**src/rtl/dataflow_deadlock_pkg.sv**
```systemverilog
// Shared types and boolean-matrix helpers for the dataflow deadlock monitor.
// Matrices are flattened row-major with stride n: bit i*n+j means process i waits on j.
package dataflow_deadlock_pkg;
   localparam int DL_MAX_PROC = 16;
   localparam int DL_IDX_W    = $clog2(DL_MAX_PROC);
   localparam int DL_MAT_W    = DL_MAX_PROC * DL_MAX_PROC;

   typedef enum logic [2:0] {IDLE, STABLE, CLOSE, CHECK, HOLD} dl_state_t;
   typedef logic [DL_MAT_W-1:0]    dl_mat_t;
   typedef logic [DL_MAX_PROC-1:0] dl_vec_t;

   // Returns r | r*r; only the low n*n bits are meaningful.
   function automatic dl_mat_t bool_mat_square(input dl_mat_t r, input int n);
      dl_mat_t sq;
      sq = r;
      for (int i = 0; i < DL_MAX_PROC; i++)
         for (int j = 0; j < DL_MAX_PROC; j++)
            for (int k = 0; k < DL_MAX_PROC; k++)
               if (i < n && j < n && k < n)
                  sq[i*n+j] = sq[i*n+j] | (r[i*n+k] & r[k*n+j]);
      return sq;
   endfunction

   function automatic logic [DL_IDX_W-1:0] lowest_set(input dl_vec_t v);
      logic [DL_IDX_W-1:0] idx;
      idx = '0;
      for (int i = DL_MAX_PROC - 1; i >= 0; i--)
         if (v[i]) idx = DL_IDX_W'(i);
      return idx;
   endfunction
endpackage

```
**src/rtl/dataflow_deadlock_monitor_closure_step.sv**
```systemverilog
// One squaring step of the boolean transitive closure: r_out = r_in | r_in*r_in.
module dl_closure_step import dataflow_deadlock_pkg::*; #(
   parameter int N = 4
) (
   input  logic [N*N-1:0] r_in,
   output logic [N*N-1:0] r_out
);
   localparam int NN = N * N;

   always_comb r_out = NN'(bool_mat_square(DL_MAT_W'(r_in), N));
endmodule

```
**src/rtl/dataflow_deadlock_monitor.sv**
```systemverilog
// Deadlock monitor for dataflow regions: waits for a stable wait-for matrix,
// computes its transitive closure one squaring per cycle and reports the first cycle.
module dataflow_deadlock_monitor import dataflow_deadlock_pkg::*; #(
   parameter  int N_PROC        = 4,
   parameter  int STABLE_CYCLES = 16,
   parameter  int CNT_W         = 16,
   localparam int ITER          = (N_PROC > 2) ? $clog2(N_PROC) : 1,
   localparam int OW            = (N_PROC > 2) ? $clog2(N_PROC) : 1
) (
   input  logic                     clock,
   input  logic                     reset,
   input  logic                     enable,
   input  logic                     clear,
   input  logic [N_PROC*N_PROC-1:0] wait_mat,
   output logic                     busy,
   output logic                     deadlock,
   output logic                     dl_valid,
   output logic [OW-1:0]            dl_origin,
   output logic [N_PROC-1:0]        dl_members,
   output logic [CNT_W-1:0]         dl_count
);
   localparam int NN = N_PROC * N_PROC;
   localparam int CW = $clog2(STABLE_CYCLES + 1);
   localparam int SW = $clog2(ITER + 1);
   localparam logic [CW-1:0] CNT_LAST  = CW'(STABLE_CYCLES - 1);
   localparam logic [SW-1:0] STEP_LAST = SW'(ITER - 1);

   dl_state_t         state_q, state_d;
   logic [NN-1:0]     w_q, w_d, r_q, r_d, r_sq;
   logic [CW-1:0]     cnt_q, cnt_d;
   logic [SW-1:0]     step_q, step_d;
   logic              busy_q, busy_d, deadlock_q, deadlock_d, dl_valid_q, dl_valid_d;
   logic [OW-1:0]     origin_q, origin_d, origin_c;
   logic [N_PROC-1:0] members_q, members_d, members_c, diag;
   logic [CNT_W-1:0]  count_q, count_d;
   logic              changed;

   dl_closure_step #(.N(N_PROC)) u_step (.r_in(r_q), .r_out(r_sq));

   // Origin is the lowest process that reaches itself; members are mutually reachable with it.
   always_comb begin
      diag = '0;
      for (int i = 0; i < N_PROC; i++) diag[i] = r_q[i*N_PROC+i];
      origin_c  = OW'(lowest_set(DL_MAX_PROC'(diag)));
      members_c = '0;
      for (int o = 0; o < N_PROC; o++)
         if (origin_c == OW'(o)) begin
            for (int j = 0; j < N_PROC; j++)
               members_c[j] = r_q[o*N_PROC+j] & r_q[j*N_PROC+o];
            members_c[o] = 1'b1;
         end
   end

   always_comb begin
      state_d    = state_q;
      w_d        = w_q;
      r_d        = r_q;
      cnt_d      = cnt_q;
      step_d     = step_q;
      deadlock_d = deadlock_q;
      dl_valid_d = 1'b0;
      origin_d   = origin_q;
      members_d  = members_q;
      count_d    = count_q;
      changed    = (wait_mat != w_q);
      case (state_q)
         IDLE: begin
            cnt_d = '0;
            if (enable) state_d = STABLE;
         end
         STABLE: begin
            if (changed) begin
               w_d   = wait_mat;
               cnt_d = '0;
            end else if (cnt_q == CNT_LAST && w_q != '0) begin
               state_d = CLOSE;
               r_d     = w_q;
               step_d  = '0;
            end else if (cnt_q != CNT_LAST) begin
               cnt_d = cnt_q + 1'b1;
            end
         end
         CLOSE: begin
            if (changed) begin
               state_d = STABLE;
               w_d     = wait_mat;
               cnt_d   = '0;
            end else begin
               r_d    = r_sq;
               step_d = step_q + 1'b1;
               if (step_q == STEP_LAST) state_d = CHECK;
            end
         end
         CHECK: begin
            if (diag != '0) begin
               state_d    = HOLD;
               deadlock_d = 1'b1;
               dl_valid_d = 1'b1;
               origin_d   = origin_c;
               members_d  = members_c;
               count_d    = (count_q == '1) ? count_q : count_q + 1'b1;
            end else begin
               state_d = STABLE;
               cnt_d   = '0;
            end
         end
         HOLD: begin
            if (changed) begin
               state_d = STABLE;
               w_d     = wait_mat;
               cnt_d   = '0;
            end
         end
         default: state_d = IDLE;
      endcase
      if (!enable) begin
         state_d = IDLE;
         cnt_d   = '0;
      end
      // clear wins over a report computed in the same cycle
      if (clear) begin
         state_d    = enable ? STABLE : IDLE;
         cnt_d      = '0;
         deadlock_d = 1'b0;
         dl_valid_d = 1'b0;
         origin_d   = '0;
         members_d  = '0;
         count_d    = '0;
      end
      busy_d = (state_d == CLOSE) || (state_d == CHECK);
   end

   always_ff @(posedge clock or negedge reset) begin
      if (!reset) begin
         state_q    <= IDLE;
         w_q        <= '0;
         r_q        <= '0;
         cnt_q      <= '0;
         step_q     <= '0;
         busy_q     <= 1'b0;
         deadlock_q <= 1'b0;
         dl_valid_q <= 1'b0;
         origin_q   <= '0;
         members_q  <= '0;
         count_q    <= '0;
      end else begin
         state_q    <= state_d;
         w_q        <= w_d;
         r_q        <= r_d;
         cnt_q      <= cnt_d;
         step_q     <= step_d;
         busy_q     <= busy_d;
         deadlock_q <= deadlock_d;
         dl_valid_q <= dl_valid_d;
         origin_q   <= origin_d;
         members_q  <= members_d;
         count_q    <= count_d;
      end
   end

   assign busy       = busy_q;
   assign deadlock   = deadlock_q;
   assign dl_valid   = dl_valid_q;
   assign dl_origin  = origin_q;
   assign dl_members = members_q;
   assign dl_count   = count_q;
endmodule

```
**config.mk**
```make
export PLATFORM = asap7
export DESIGN_NAME = dataflow_deadlock_monitor
export DESIGN_NICKNAME = d
export VERILOG_FILES = /design/src/rtl/dataflow_deadlock_pkg.sv /design/src/rtl/dataflow_deadlock_monitor_closure_step.sv /design/src/rtl/dataflow_deadlock_monitor.sv
export SDC_FILE = /design/constraint.sdc
export NUM_CORES = 1
export LEC_CHECK = 0
export BUFFER_PORTS_ARGS = -buffer_cell BUFx4_ASAP7_75t_R
export CAP_MARGIN = 40
export CELL_PAD_IN_SITES_DETAIL_PLACEMENT = 1
export CELL_PAD_IN_SITES_GLOBAL_PLACEMENT = 1
export CORE_ASPECT_RATIO = 0.9
export CORE_MARGIN = 1
export CORE_UTILIZATION = 52
export CORNER = BC
export CTS_BUF_LIST = BUFx4_ASAP7_75t_R BUFx8_ASAP7_75t_R BUFx16f_ASAP7_75t_R
export CTS_CLUSTER_DIAMETER = 25
export CTS_CLUSTER_SIZE = 8
export DETAILED_ROUTE_END_ITERATION = 6
export GPL_TIMING_DRIVEN = 0
export PLACE_DENSITY_LB_ADDON = 0.3
export SLEW_MARGIN = 20
export SYNTH_ARGS = -nofsm -noshare
export SYNTH_HDL_FRONTEND = slang
export SYNTH_SLANG_ARGS = --single-unit
```
**constraint.sdc**
```tcl
# times in ps, capacitances in fF
create_clock -name clock -period 450 [get_ports clock]
set_input_delay 67.5 -clock clock [delete_from_list [all_inputs] [get_ports clock]]
set_output_delay 67.5 -clock clock [all_outputs]
set_load 0.5 [all_outputs]
```
==> flow_summary_export.csv, run 1 <==
group,metric,value,unit
setup_path,arrival,297,ps
setup_path,r2r_slack,186,ps
setup_path,startpoint_type,"flip-flop",
die,core,107,sq um
finish,final_core_util,63.9,%
setup_path,critPathMaxFanout,9,
drt,viasPerCell,7.11,
finish,fin_area,68.4,sq um
synthesis,synth_compound_area_share,28.0,%
clocking,clockRootBuffer,"BUFx4",
synthesis,synthAdderAreaFrac,0,%
placed_design,postPlaceCellArea,66.8,sq um
sta,clock_skew,3.21,ps
flow_run,max_cap_viol_count,0,
power_and_ir_drop,leakage,37.6,nW
synthesis,synthCells,391,
drt,dr.pass1.iters,4,
synthesis,yosys_warnings,1,
drt,vias,4172,
synthesis,synth_xor_area_share,5.02,%
setup_path,reg2regPathDepth,9,
synthesis,synth_seq_area_share,43.5,%
setup_path,critPathKind,"flip-flop to flip-flop",
setup_path,cp-end-kind,"flip-flop",
finish,num_antenna_cells,0,
sta,setup_violations,0,
setup_path,r2r-end,"dl_count[10]$_DFFE_PN0P_",
synthesis,yosys.area_share.simple,17.0,%
drt,wl_m2,468,um
clocking,cts-buffers-inserted,9,
global_routing,grt_pass1_vias,4038,
clocking,cts_hold_buf,0,
sta,hold_viol_final,0,
global_routing,grt_start_max_net_pins,67,
die,dieArea,157,sq um
clocking,cts_resized,0,
finish,drive_gt1_share,34.4,%
setup_path,path_cells,"AND4x1 > OR4x1 > BUFx3 > AO32x1 > BUFx3 > OR2x2 > BUFx6f > OR4x1 > NAND2x1",
drt,drc,0,
power_and_ir_drop,power_per_cell_area,5650,nW/um^2
synthesis,syn-cell-area,57.5,sq um
clocking,cts_tree,"done",
power_and_ir_drop,power,387,uW
global_routing,grt_pass1_wl,1.97,mm
placed_design,gp_congestion,0.548,
finish,areaGrowthSynthToFinish,19.1,%
sta,post-route-period-util,58.6,%
drt,first_iter_violations,109,
sta,slew_violations,0,
clocking,cts.clk_slew.worst_paths,18,ps
drt,final_antenna_net_count,0,
sta,tightest_slew,135,ps
outcome,outcome,"finished, final reports clean",
die,initial_core_util,53.7,%
power_and_ir_drop,peakVddDrop,0.00200,V
die,num_rows,36,
drt,routed.top_layer,"M5",
clocking,post-cts-setup-buffer-count,0,
sta,fin_setup_tns,0,ps
synthesis,synthArstFlopShare,100,%
die,pin_count,45,
global_routing,gr-total-overflow,0,
setup_path,worst_r2r_startpoint,"r_q[10]$_DFFE_PN0P_",
clocking,cts_sinks,66,
clocking,ctsLongestPathBuffers,2,
drt,totalWireLength,1.19,mm
sta,period_minus_slack,264,ps
sta,relSlewSlack,57.9,%
finish,nFillCells,792,
setup_path,crit_path_max_incr_delay,59,ps
setup_path,slowest_stage,"DFFASRHQNx1",
synthesis,ys_seq_elements,66,
synthesis,synth_comb_area_leader,"compound AO/OA/AOI/OAI gates",
synthesis,avgSynthCellArea,0.147,sq um
clocking,clk_latency,46,ps
finish,layout_common_cells,"66 x DFFASRHQNx1, 66 x TIEHIx1, 54 x BUFx4",
finish,nNetsFinal,530,
drt,wl_per_cell,2.02,um
die,die_x,13.1,um
drt,route.m3.wl,598,um
worst_hold_path,min_path_type,"input pin to asynchronous set/reset pin",
synthesis,synth_cell_types,33,
sta,clock.fmax,3790,MHz
sta,rsz0062_at_grt,"false",
clocking,htreeDepth,3,
global_routing,track_usage,9.56,%
synthesis,synth-main-ff-cell,"DFFASRHQNx1",
setup_path,cp.required,483,ps
placed_design,io_buffers,43,
drt,routed-wl-m4,95,um
sta,hold-worst-slack,35.4,ps
placed_design,dp.final_hpwl,893,um
die,die_h,12.0,um
final cells by class:
class / count / area (sq um) / share of cell area (%)
Clock inverter: 4 / 0.321 / 0.469
Buffer: 21 / 1.79 / 2.62
Tie cell: 66 / 2.89 / 4.22
Clock buffer: 12 / 1.30 / 1.90
Timing Repair Buffer: 43 / 4.39 / 6.41
Sequential cell: 66 / 25.0 / 36.6
Tap cell: 72 / 2.10 / 3.07
Inverter: 42 / 1.84 / 2.68
Multi-Input combinational cell: 261 / 28.8 / 42.1
worst max-delay path by stage:
stage | from | end | cells past startpoint
floorplan | clear | dl_count[5]$_DFFE_PN0P_ | 8
global placement | clear | dl_count[10]$_DFFE_PN0P_ | 8
detailed placement | clear | dl_count[10]$_DFFE_PN0P_ | 8
CTS | r_q[10]$_DFFE_PN0P_ | dl_count[10]$_DFFE_PN0P_ | 9
global route | r_q[10]$_DFFE_PN0P_ | dl_count[10]$_DFFE_PN0P_ | 9
finish | r_q[10]$_DFFE_PN0P_ | dl_count[10]$_DFFE_PN0P_ | 9
cell families after synthesis:
family                 Yosys count
XOR/XNOR                        18
AND/OR/NAND/NOR                106
AO/OA/AOI/OAI                  137
buffers and inverters           63
flip-flops                      66
other                            1
state kept, by name, summed over array words and instances (netlist names):
signal / cells
dl_members: 4
state_q: 3
step_q: 2
deadlock: 1
dl_valid: 1
cnt_q: 5
dl_origin: 2
w_q: 16
r_q: 16
dl_count: 16
synth_stat cells, types with 11 or more instances:
master / count / area, sq um
AND4x1: 14 / 1.43
OA22x2: 16 / 2.33
DFFASRHQNx1: 66 / 25.0
NAND2x1: 25 / 2.19
AO21x1: 32 / 2.80
OA21x2: 33 / 3.37
INVx1: 42 / 1.84
OR2x2: 11 / 0.962
OR4x1: 11 / 1.12
AOI22x1: 12 / 1.75
OAI21x1: 14 / 1.63
AND3x1: 15 / 1.31
BUFx2: 15 / 1.09
OR3x1: 11 / 0.962
XOR2x2: 17 / 2.73
through the flow:
step	setup slack [ps]	cells
detailed placement	188	571
floorplan	207	456
CTS	189	587
global route	181	587
global placement	191	571
finish	186	587
worst max-delay path: cells and delay by family, from the launching register on:
kind	cells	cell delay, ps
simple gates	5	110
compound gates	1	24
buf+inv	3	52
flops	1	59
power by group:
| group | total (mW) | switching, mW | leakage (nW) | internal (mW) |
|---|---|---|---|---|
| sequential | 0.172 | 0.0108 | 7.47 | 0.161 |
| clock | 0.157 | 0.0838 | 1.22 | 0.0730 |
| combinational | 0.0576 | 0.0282 | 28.9 | 0.0294 |
| total | 0.387 | 0.123 | 37.6 | 0.264 |
layer usage:
metal | vias to the layer above | global-route usage [%]
M1 | 1567 | -
M2 | 2344 | 23.5
M3 | 227 | 19.1
M4 | 34 | 2.03
M5 | 0 | 2.23
M6 | 0 | 0
M7 | - | 0
(Power assumes the default switching activity.)
==> run 2, diff against run 1 <==
ABC_AREA = 1   (was unset)
CORE_UTILIZATION = 49   (was 52)
clock period = 268 ps   (was 450 ps; I/O delays follow)
==> flow_summary_export.csv, run 2 <==
group,metric,value,unit
die,die_x,14.6,um
drt,routed.top_layer,"M5",
drt,drc,0,
setup_path,crit_buf_inv,1,
sta,rsz0062_at_grt,"false",
setup_path,cp-end-kind,"flip-flop",
drt,first_iter_violations,105,
die,pin_count,45,
power_and_ir_drop,intPower,432,uW
sta,hold-worst-slack,11.0,ps
synthesis,synth_commonest_cells,"66 x DFFASRHQNx1, 66 x INVx1, 57 x NOR2x1",
placed_design,gp_congestion,0.562,
finish,multiInputGateArea,39.2,sq um
setup_path,critPathMaxFanout,10,
power_and_ir_drop,pwr-share-seq,38.7,%
finish,nNetsFinal,660,
synthesis,syn-cell-area,69.5,sq um
finish,seq_area,25.0,sq um
synthesis,ys_top_cells_by_area,"DFFASRHQNx1 36%, OAI21x1 7.9%, NOR2x1 7.2%",
drt,wl_per_cell,2.01,um
die,initial_core_util,50.3,%
power_and_ir_drop,leakage,45.5,nW
synthesis,yosys_warnings,1,
setup_path,crit_path_max_incr_delay,62,ps
sta,hold_viol_final,0,
sta,period_minus_slack,255,ps
global_routing,grt_pass1_vias,4834,
synthesis,synth-main-ff-cell,"DFFASRHQNx1",
power_and_ir_drop,switching_share,35.3,%
drt,wl_m2,553,um
global_routing,track_usage,9.52,%
synthesis,synthCells,518,
drt,totalWireLength,1.46,mm
placed_design,io_buffers,43,
synthesis,synth_top_cell_area_share,36.0,%
drt,viasPerCell,6.76,
setup_path,critPathTopFamily,"simple AND/OR/NAND/NOR gates",
power_and_ir_drop,p_clk_share,37.3,%
die,core,138,sq um
setup_path,arrival,288,ps
synthesis,synthArstFlopShare,100,%
clocking,clk_latency,47,ps
power_and_ir_drop,power_frac_comb,24.0,%
clocking,htreeDepth,3,
sta,relSlewSlack,58.7,%
global_routing,grt_pass1_wl,2.37,mm
finish,drive_gt1_share,29.3,%
setup_path,cp_common_cell,"NAND2x2",
clocking,cts_sinks,66,
sta,tightest_slew,132,ps
synthesis,synth_seq_area_share,36.0,%
drt,dr.pass1.iters,4,
setup_path,path_cells,"NOR2x2 > NAND2x2 > NOR2x2 > AND3x2 > NAND2x2 > NOR2x2 > NAND2x2 > OAI21x1 > BUFx12f > NAND2x2 > NAND2x2",
die,dieArea,194,sq um
finish,num_antenna_cells,0,
finish,final_cells,726,
die,num_rows,41,
synthesis,yosysTopAreaCell,"DFFASRHQNx1",
finish,layout_common_cells,"66 x INVx1, 66 x DFFASRHQNx1, 66 x TIEHIx1",
sta,slew_violations,0,
flow_run,max_cap_viol_count,0,
finish,areaGrowthSynthToFinish,16.4,%
global_routing,grt_start_max_net_pins,67,
clocking,cts.clk_slew.worst_paths,16,ps
power_and_ir_drop,switchingPower,235,uW
clocking,clockRootBuffer,"BUFx4",
clocking,ctsLongestPathBuffers,2,
outcome,outcome,"finished, final reports clean",
drt,final_antenna_net_count,0,
synthesis,synth_cell_types,36,
sta,setup_violations,0,
power_and_ir_drop,peakVddDrop,0.00379,V
die,die_h,13.3,um
finish,nFillCells,1032,
setup_path,slowest_stage,"DFFASRHQNx1",
setup_path,cp.required,301,ps
clocking,cts-buffers-inserted,9,
sta,post-route-period-util,95.0,%
global_routing,gr-total-overflow,0,
worst_hold_path,min_path_type,"input pin to flip-flop",
synthesis,ys_seq_elements,66,
drt,vias,4909,
power_and_ir_drop,power_per_cell_area,8250,nW/um^2
sta,fin_setup_tns,0,ps
drt,routed-wl-m4,98,um
power_and_ir_drop,power,667,uW
placed_design,dp_cells,708,
clocking,cts_tree,"done",
drt,route.m3.wl,760,um
sta,clock_skew,3.06,ps
placed_design,dp.final_hpwl,1.12,mm
setup_path,startpoint_type,"flip-flop",
sta,clock.fmax,3930,MHz
clocking,cts_resized,0,
synthesis,avgSynthCellArea,0.134,sq um
setup_path,critPathKind,"flip-flop to flip-flop",
-- run 2: path summary, 6_finish.rpt --
kind,endpoint,cells past startpoint,slack [ps],start
max,dl_count[11]$_DFFE_PN0P_,11,13,dl_count[0]$_DFFE_PN0P_
min,w_q[8]$_DFFE_PN0P_,2,11,wait_mat[8]
max reg2reg,dl_count[11]$_DFFE_PN0P_,11,13,dl_count[0]$_DFFE_PN0P_
min reg2reg,cnt_q[4]$_DFFE_PN0P_,1,38,cnt_q[4]$_DFFE_PN0P_
max in group asynchronous,cnt_q[2]$_DFFE_PN0P_,1,222,reset
min in group asynchronous,step_q[1]$_DFFE_PN0P_,1,15,reset
-- run 2: per-stage QoR --
step           setup slack, ps  cell area, sq um  utilization (%)
5_1_grt                   5.50              80.9             58.6
3_3_place_gp              16.9              79.1             57.3
6_report                  13.4              80.9             58.6
4_1_cts                   9.99              80.6             58.4
2_1_floorplan             34.9              72.3                -
3_5_place_dp              14.2              79.1             57.3
-- run 2: area by class of cell --
cell class	count	area share, %
Inverter	72	4.18
Buffer	16	2.34
Clock inverter	3	0.234
Tap cell	82	2.96
Clock buffer	12	1.60
Tie cell	66	3.57
Sequential cell	66	30.9
Timing Repair Buffer	46	5.75
Multi-Input combinational cell	363	48.4
-- run 2: logic make-up after synthesis --
| family | Yosys count | share of synthesized area [%] |
|---|---|---|
| AO/OA/AOI/OAI | 142 | 22.3 |
| XOR/XNOR | 20 | 4.64 |
| buffers and inverters | 88 | 7.59 |
| flip-flops | 66 | 36.0 |
| other | 1 | 0.0629 |
| AND/OR/NAND/NOR | 201 | 29.4 |
-- run 2: per-layer routing --
metal | vias to the layer above | GRT usage (%)
M1 | 1858 | -
M2 | 2786 | 21.4
M3 | 222 | 19.9
M4 | 43 | 1.78
M5 | 0 | 3.35
M6 | 0 | 0
M7 | - | 0
-- run 2: repair_timing --
action                     CTS  global route
hold buffers                 0             0
setup buffers                0             3
setup endpoints to repair    0             5
-- run 2: power by group through the flow --
stage	combinational (mW)	clock, mW	sequential, mW
floorplan	0.127	0	0.260
global route	0.167	0.267	0.259
CTS	0.158	0.254	0.258
finish	0.160	0.249	0.258
detailed placement	0.158	0	0.264
global placement	0.156	0	0.264
-- run 2: worst register-to-register path, stage delays in order, from the launching register on --
cell and delay (ps):
DFFASRHQNx1 62, NOR2x2 17, NAND2x2 13, NOR2x2 16, AND3x2 30, NAND2x2 12, NOR2x2 11, NAND2x2 10
OAI21x1 25, BUFx12f 23, NAND2x2 15, NAND2x2 7
==> run 3, diff against run 2 <==
CAP_MARGIN = 20   (was 40)
CORE_UTILIZATION = 35   (was 49)
==> flow_summary_export.csv, run 3 (synthesis gave the netlist of run 2 again) <==
group,metric,value,unit
global_routing,gr-usage-m4,2.29,%
power_and_ir_drop,switchingPower,239,uW
drt,final_antenna_net_count,0,
die,pin_count,45,
sta,clock_skew,3.18,ps
power_and_ir_drop,power_per_cell_area,8420,nW/um^2
power_and_ir_drop,p_clk_share,39.3,%
die,num_rows,49,
die,core,196,sq um
flow_run,max_cap_viol_count,0,
sta,setup_violations,0,
drt,totalWireLength,1.45,mm
global_routing,grt_pass1_wl,2.37,mm
drt,viasPerCell,6.40,
drt,routed-wl-m4,74,um
setup_path,arrival,287,ps
power_and_ir_drop,switching_share,34.8,%
global_routing,grt_pass1_vias,4736,
drt,route.m3.wl,713,um
finish,areaGrowthSynthToFinish,17.1,%
worst_hold_path,min_path_type,"input pin to flip-flop",
drt,dr.pass1.iters,3,
clocking,cts_sinks,66,
placed_design,dp.final_hpwl,1.10,mm
clocking,clk_latency,47,ps
global_routing,grt_start_max_net_pins,67,
sta,relSlewSlack,58.4,%
sta,hold-worst-slack,10.3,ps
sta,worst_slack,14.9,ps
sta,tightest_slew,133,ps
power_and_ir_drop,intPower,447,uW
sta,hold_viol_final,0,
global_routing,grt_use_m2,16.8,%
sta,post-route-period-util,94.4,%
clocking,ctsLongestPathBuffers,2,
sta,rsz0062_at_grt,"false",
sta,clock.fmax,3950,MHz
finish,nFillCells,1240,
outcome,outcome,"finished, final reports clean",
placed_design,place_worst_setup_slack,14.0,ps
setup_path,cp.required,302,ps
clocking,clockRootBuffer,"BUFx4",
placed_design,io_buffers,43,
drt,wl_m2,630,um
die,die_x,16.9,um
setup_path,startpoint_type,"flip-flop",
placed_design,gp_congestion,0.571,
clocking,cts-buffers-inserted,9,
clocking,cts.clk_slew.worst_paths,17,ps
drt,vias,4744,
global_routing,grt_use_m3,14.3,%
sta,fin_setup_tns,0,ps
power_and_ir_drop,leakage,45.8,nW
global_routing,grt-busiest-layer,"M2",
setup_path,cp-end-kind,"flip-flop",
die,initial_core_util,35.5,%
finish,num_antenna_cells,0,
sta,slew_violations,0,
drt,wl_per_cell,1.95,um
finish,drive_gt1_share,29.2,%
finish,final_core_util,41.6,%
die,die_h,15.4,um
finish,nNetsFinal,659,
clocking,htreeDepth,3,
sta,period_minus_slack,253,ps
power_and_ir_drop,pwr-share-seq,37.7,%
power_and_ir_drop,peakVddDrop,0.00283,V
setup_path,critPathKind,"flip-flop to flip-flop",
finish,layout_common_cells,"66 x INVx1, 66 x DFFASRHQNx1, 66 x TIEHIx1",
global_routing,track_usage,7.17,%
global_routing,gr-total-overflow,0,
clocking,cts_tree,"done",
power_and_ir_drop,power_frac_comb,23.0,%
die,dieArea,259,sq um
drt,first_iter_violations,81,
drt,drc,0,
setup_path,critPathMaxFanout,10,
==> run 3: cell count changes in the layout (fill, tap and decap cells not counted) <==
| cell | delta |
|---|---|
| INVx3 | +1 |
| BUFx8 | +1 |
| INVx2 | -2 |
| BUFx3 | -1 |
==> run 3: final timing paths <==
check | slack, ps | end | from | cells past startpoint
worst max-delay path | 15 | dl_count[10]$_DFFE_PN0P_ | dl_count[2]$_DFFE_PN0P_ | 10
worst min-delay path | 10 | state_q[0]$_DFF_PN0_ | enable | 3
worst max register to register | 15 | dl_count[10]$_DFFE_PN0P_ | dl_count[2]$_DFFE_PN0P_ | 10
worst min register to register | 37 | cnt_q[4]$_DFFE_PN0P_ | cnt_q[4]$_DFFE_PN0P_ | 1
max in group asynchronous | 219 | r_q[13]$_DFFE_PN0P_ | reset | 1
min in group asynchronous | 12 | dl_count[3]$_DFFE_PN0P_ | reset | 1
==> run 3: worst max-delay path: stages, from the launching register on <==
cell         delay (ps)
DFFASRHQNx1          67
INVx11                9
NAND2x2              15
NOR2x2               16
AND4x2               20
NAND2x2              15
NOR2x2                9
AOI21x1              33
BUFx12f              24
NAND2x2              10
NAND2x2               9
==> run 3: metal layers <==
layer  up-vias  share of wire (%)
M6           0                  0
M4          30                5.1
M2        2713                 44
M7           -                  0
M5           0                1.9
M1        1857                  -
M3         144                 49
==> run 3: power by group through the flow <==
stage,Combinational [mW],Sequential (mW),Clock (mW)
after floorplan,0.127,0.260,0
after global placement,0.157,0.265,0
after detailed placement,0.158,0.265,0
after CTS,0.159,0.259,0.275
after global routing,0.166,0.260,0.287
final,0.158,0.259,0.269
==> run 3: stage by stage <==
step | total power [mW] | area [sq um] | cells
CTS | 0.693 | 81.2 | 739
global route | 0.713 | 81.4 | 741
global placement | 0.421 | 79.6 | 724
finish | 0.685 | 81.4 | 741
floorplan | 0.387 | 72.3 | 583
detailed placement | 0.423 | 79.6 | 724
==> run 3: area by class of cell <==
type | count | area, sq um | share of cell area, %
buffer | 16 | 1.90 | 2.33
clock buffer | 13 | 1.47 | 1.81
clock inverter | 2 | 0.146 | 0.179
inverter | 72 | 3.38 | 4.16
multi-input combinational | 363 | 39.2 | 48.1
sequential | 66 | 25.0 | 30.7
tap | 98 | 2.86 | 3.51
tie | 66 | 2.89 | 3.55
timing repair buffer | 45 | 4.56 | 5.61
==> run 3: what timing repair did <==
item,in CTS,in global routing
resized for setup,0,0
hold buffers,0,0
endpoints found under the setup margin,0,3
setup buffers,0,2
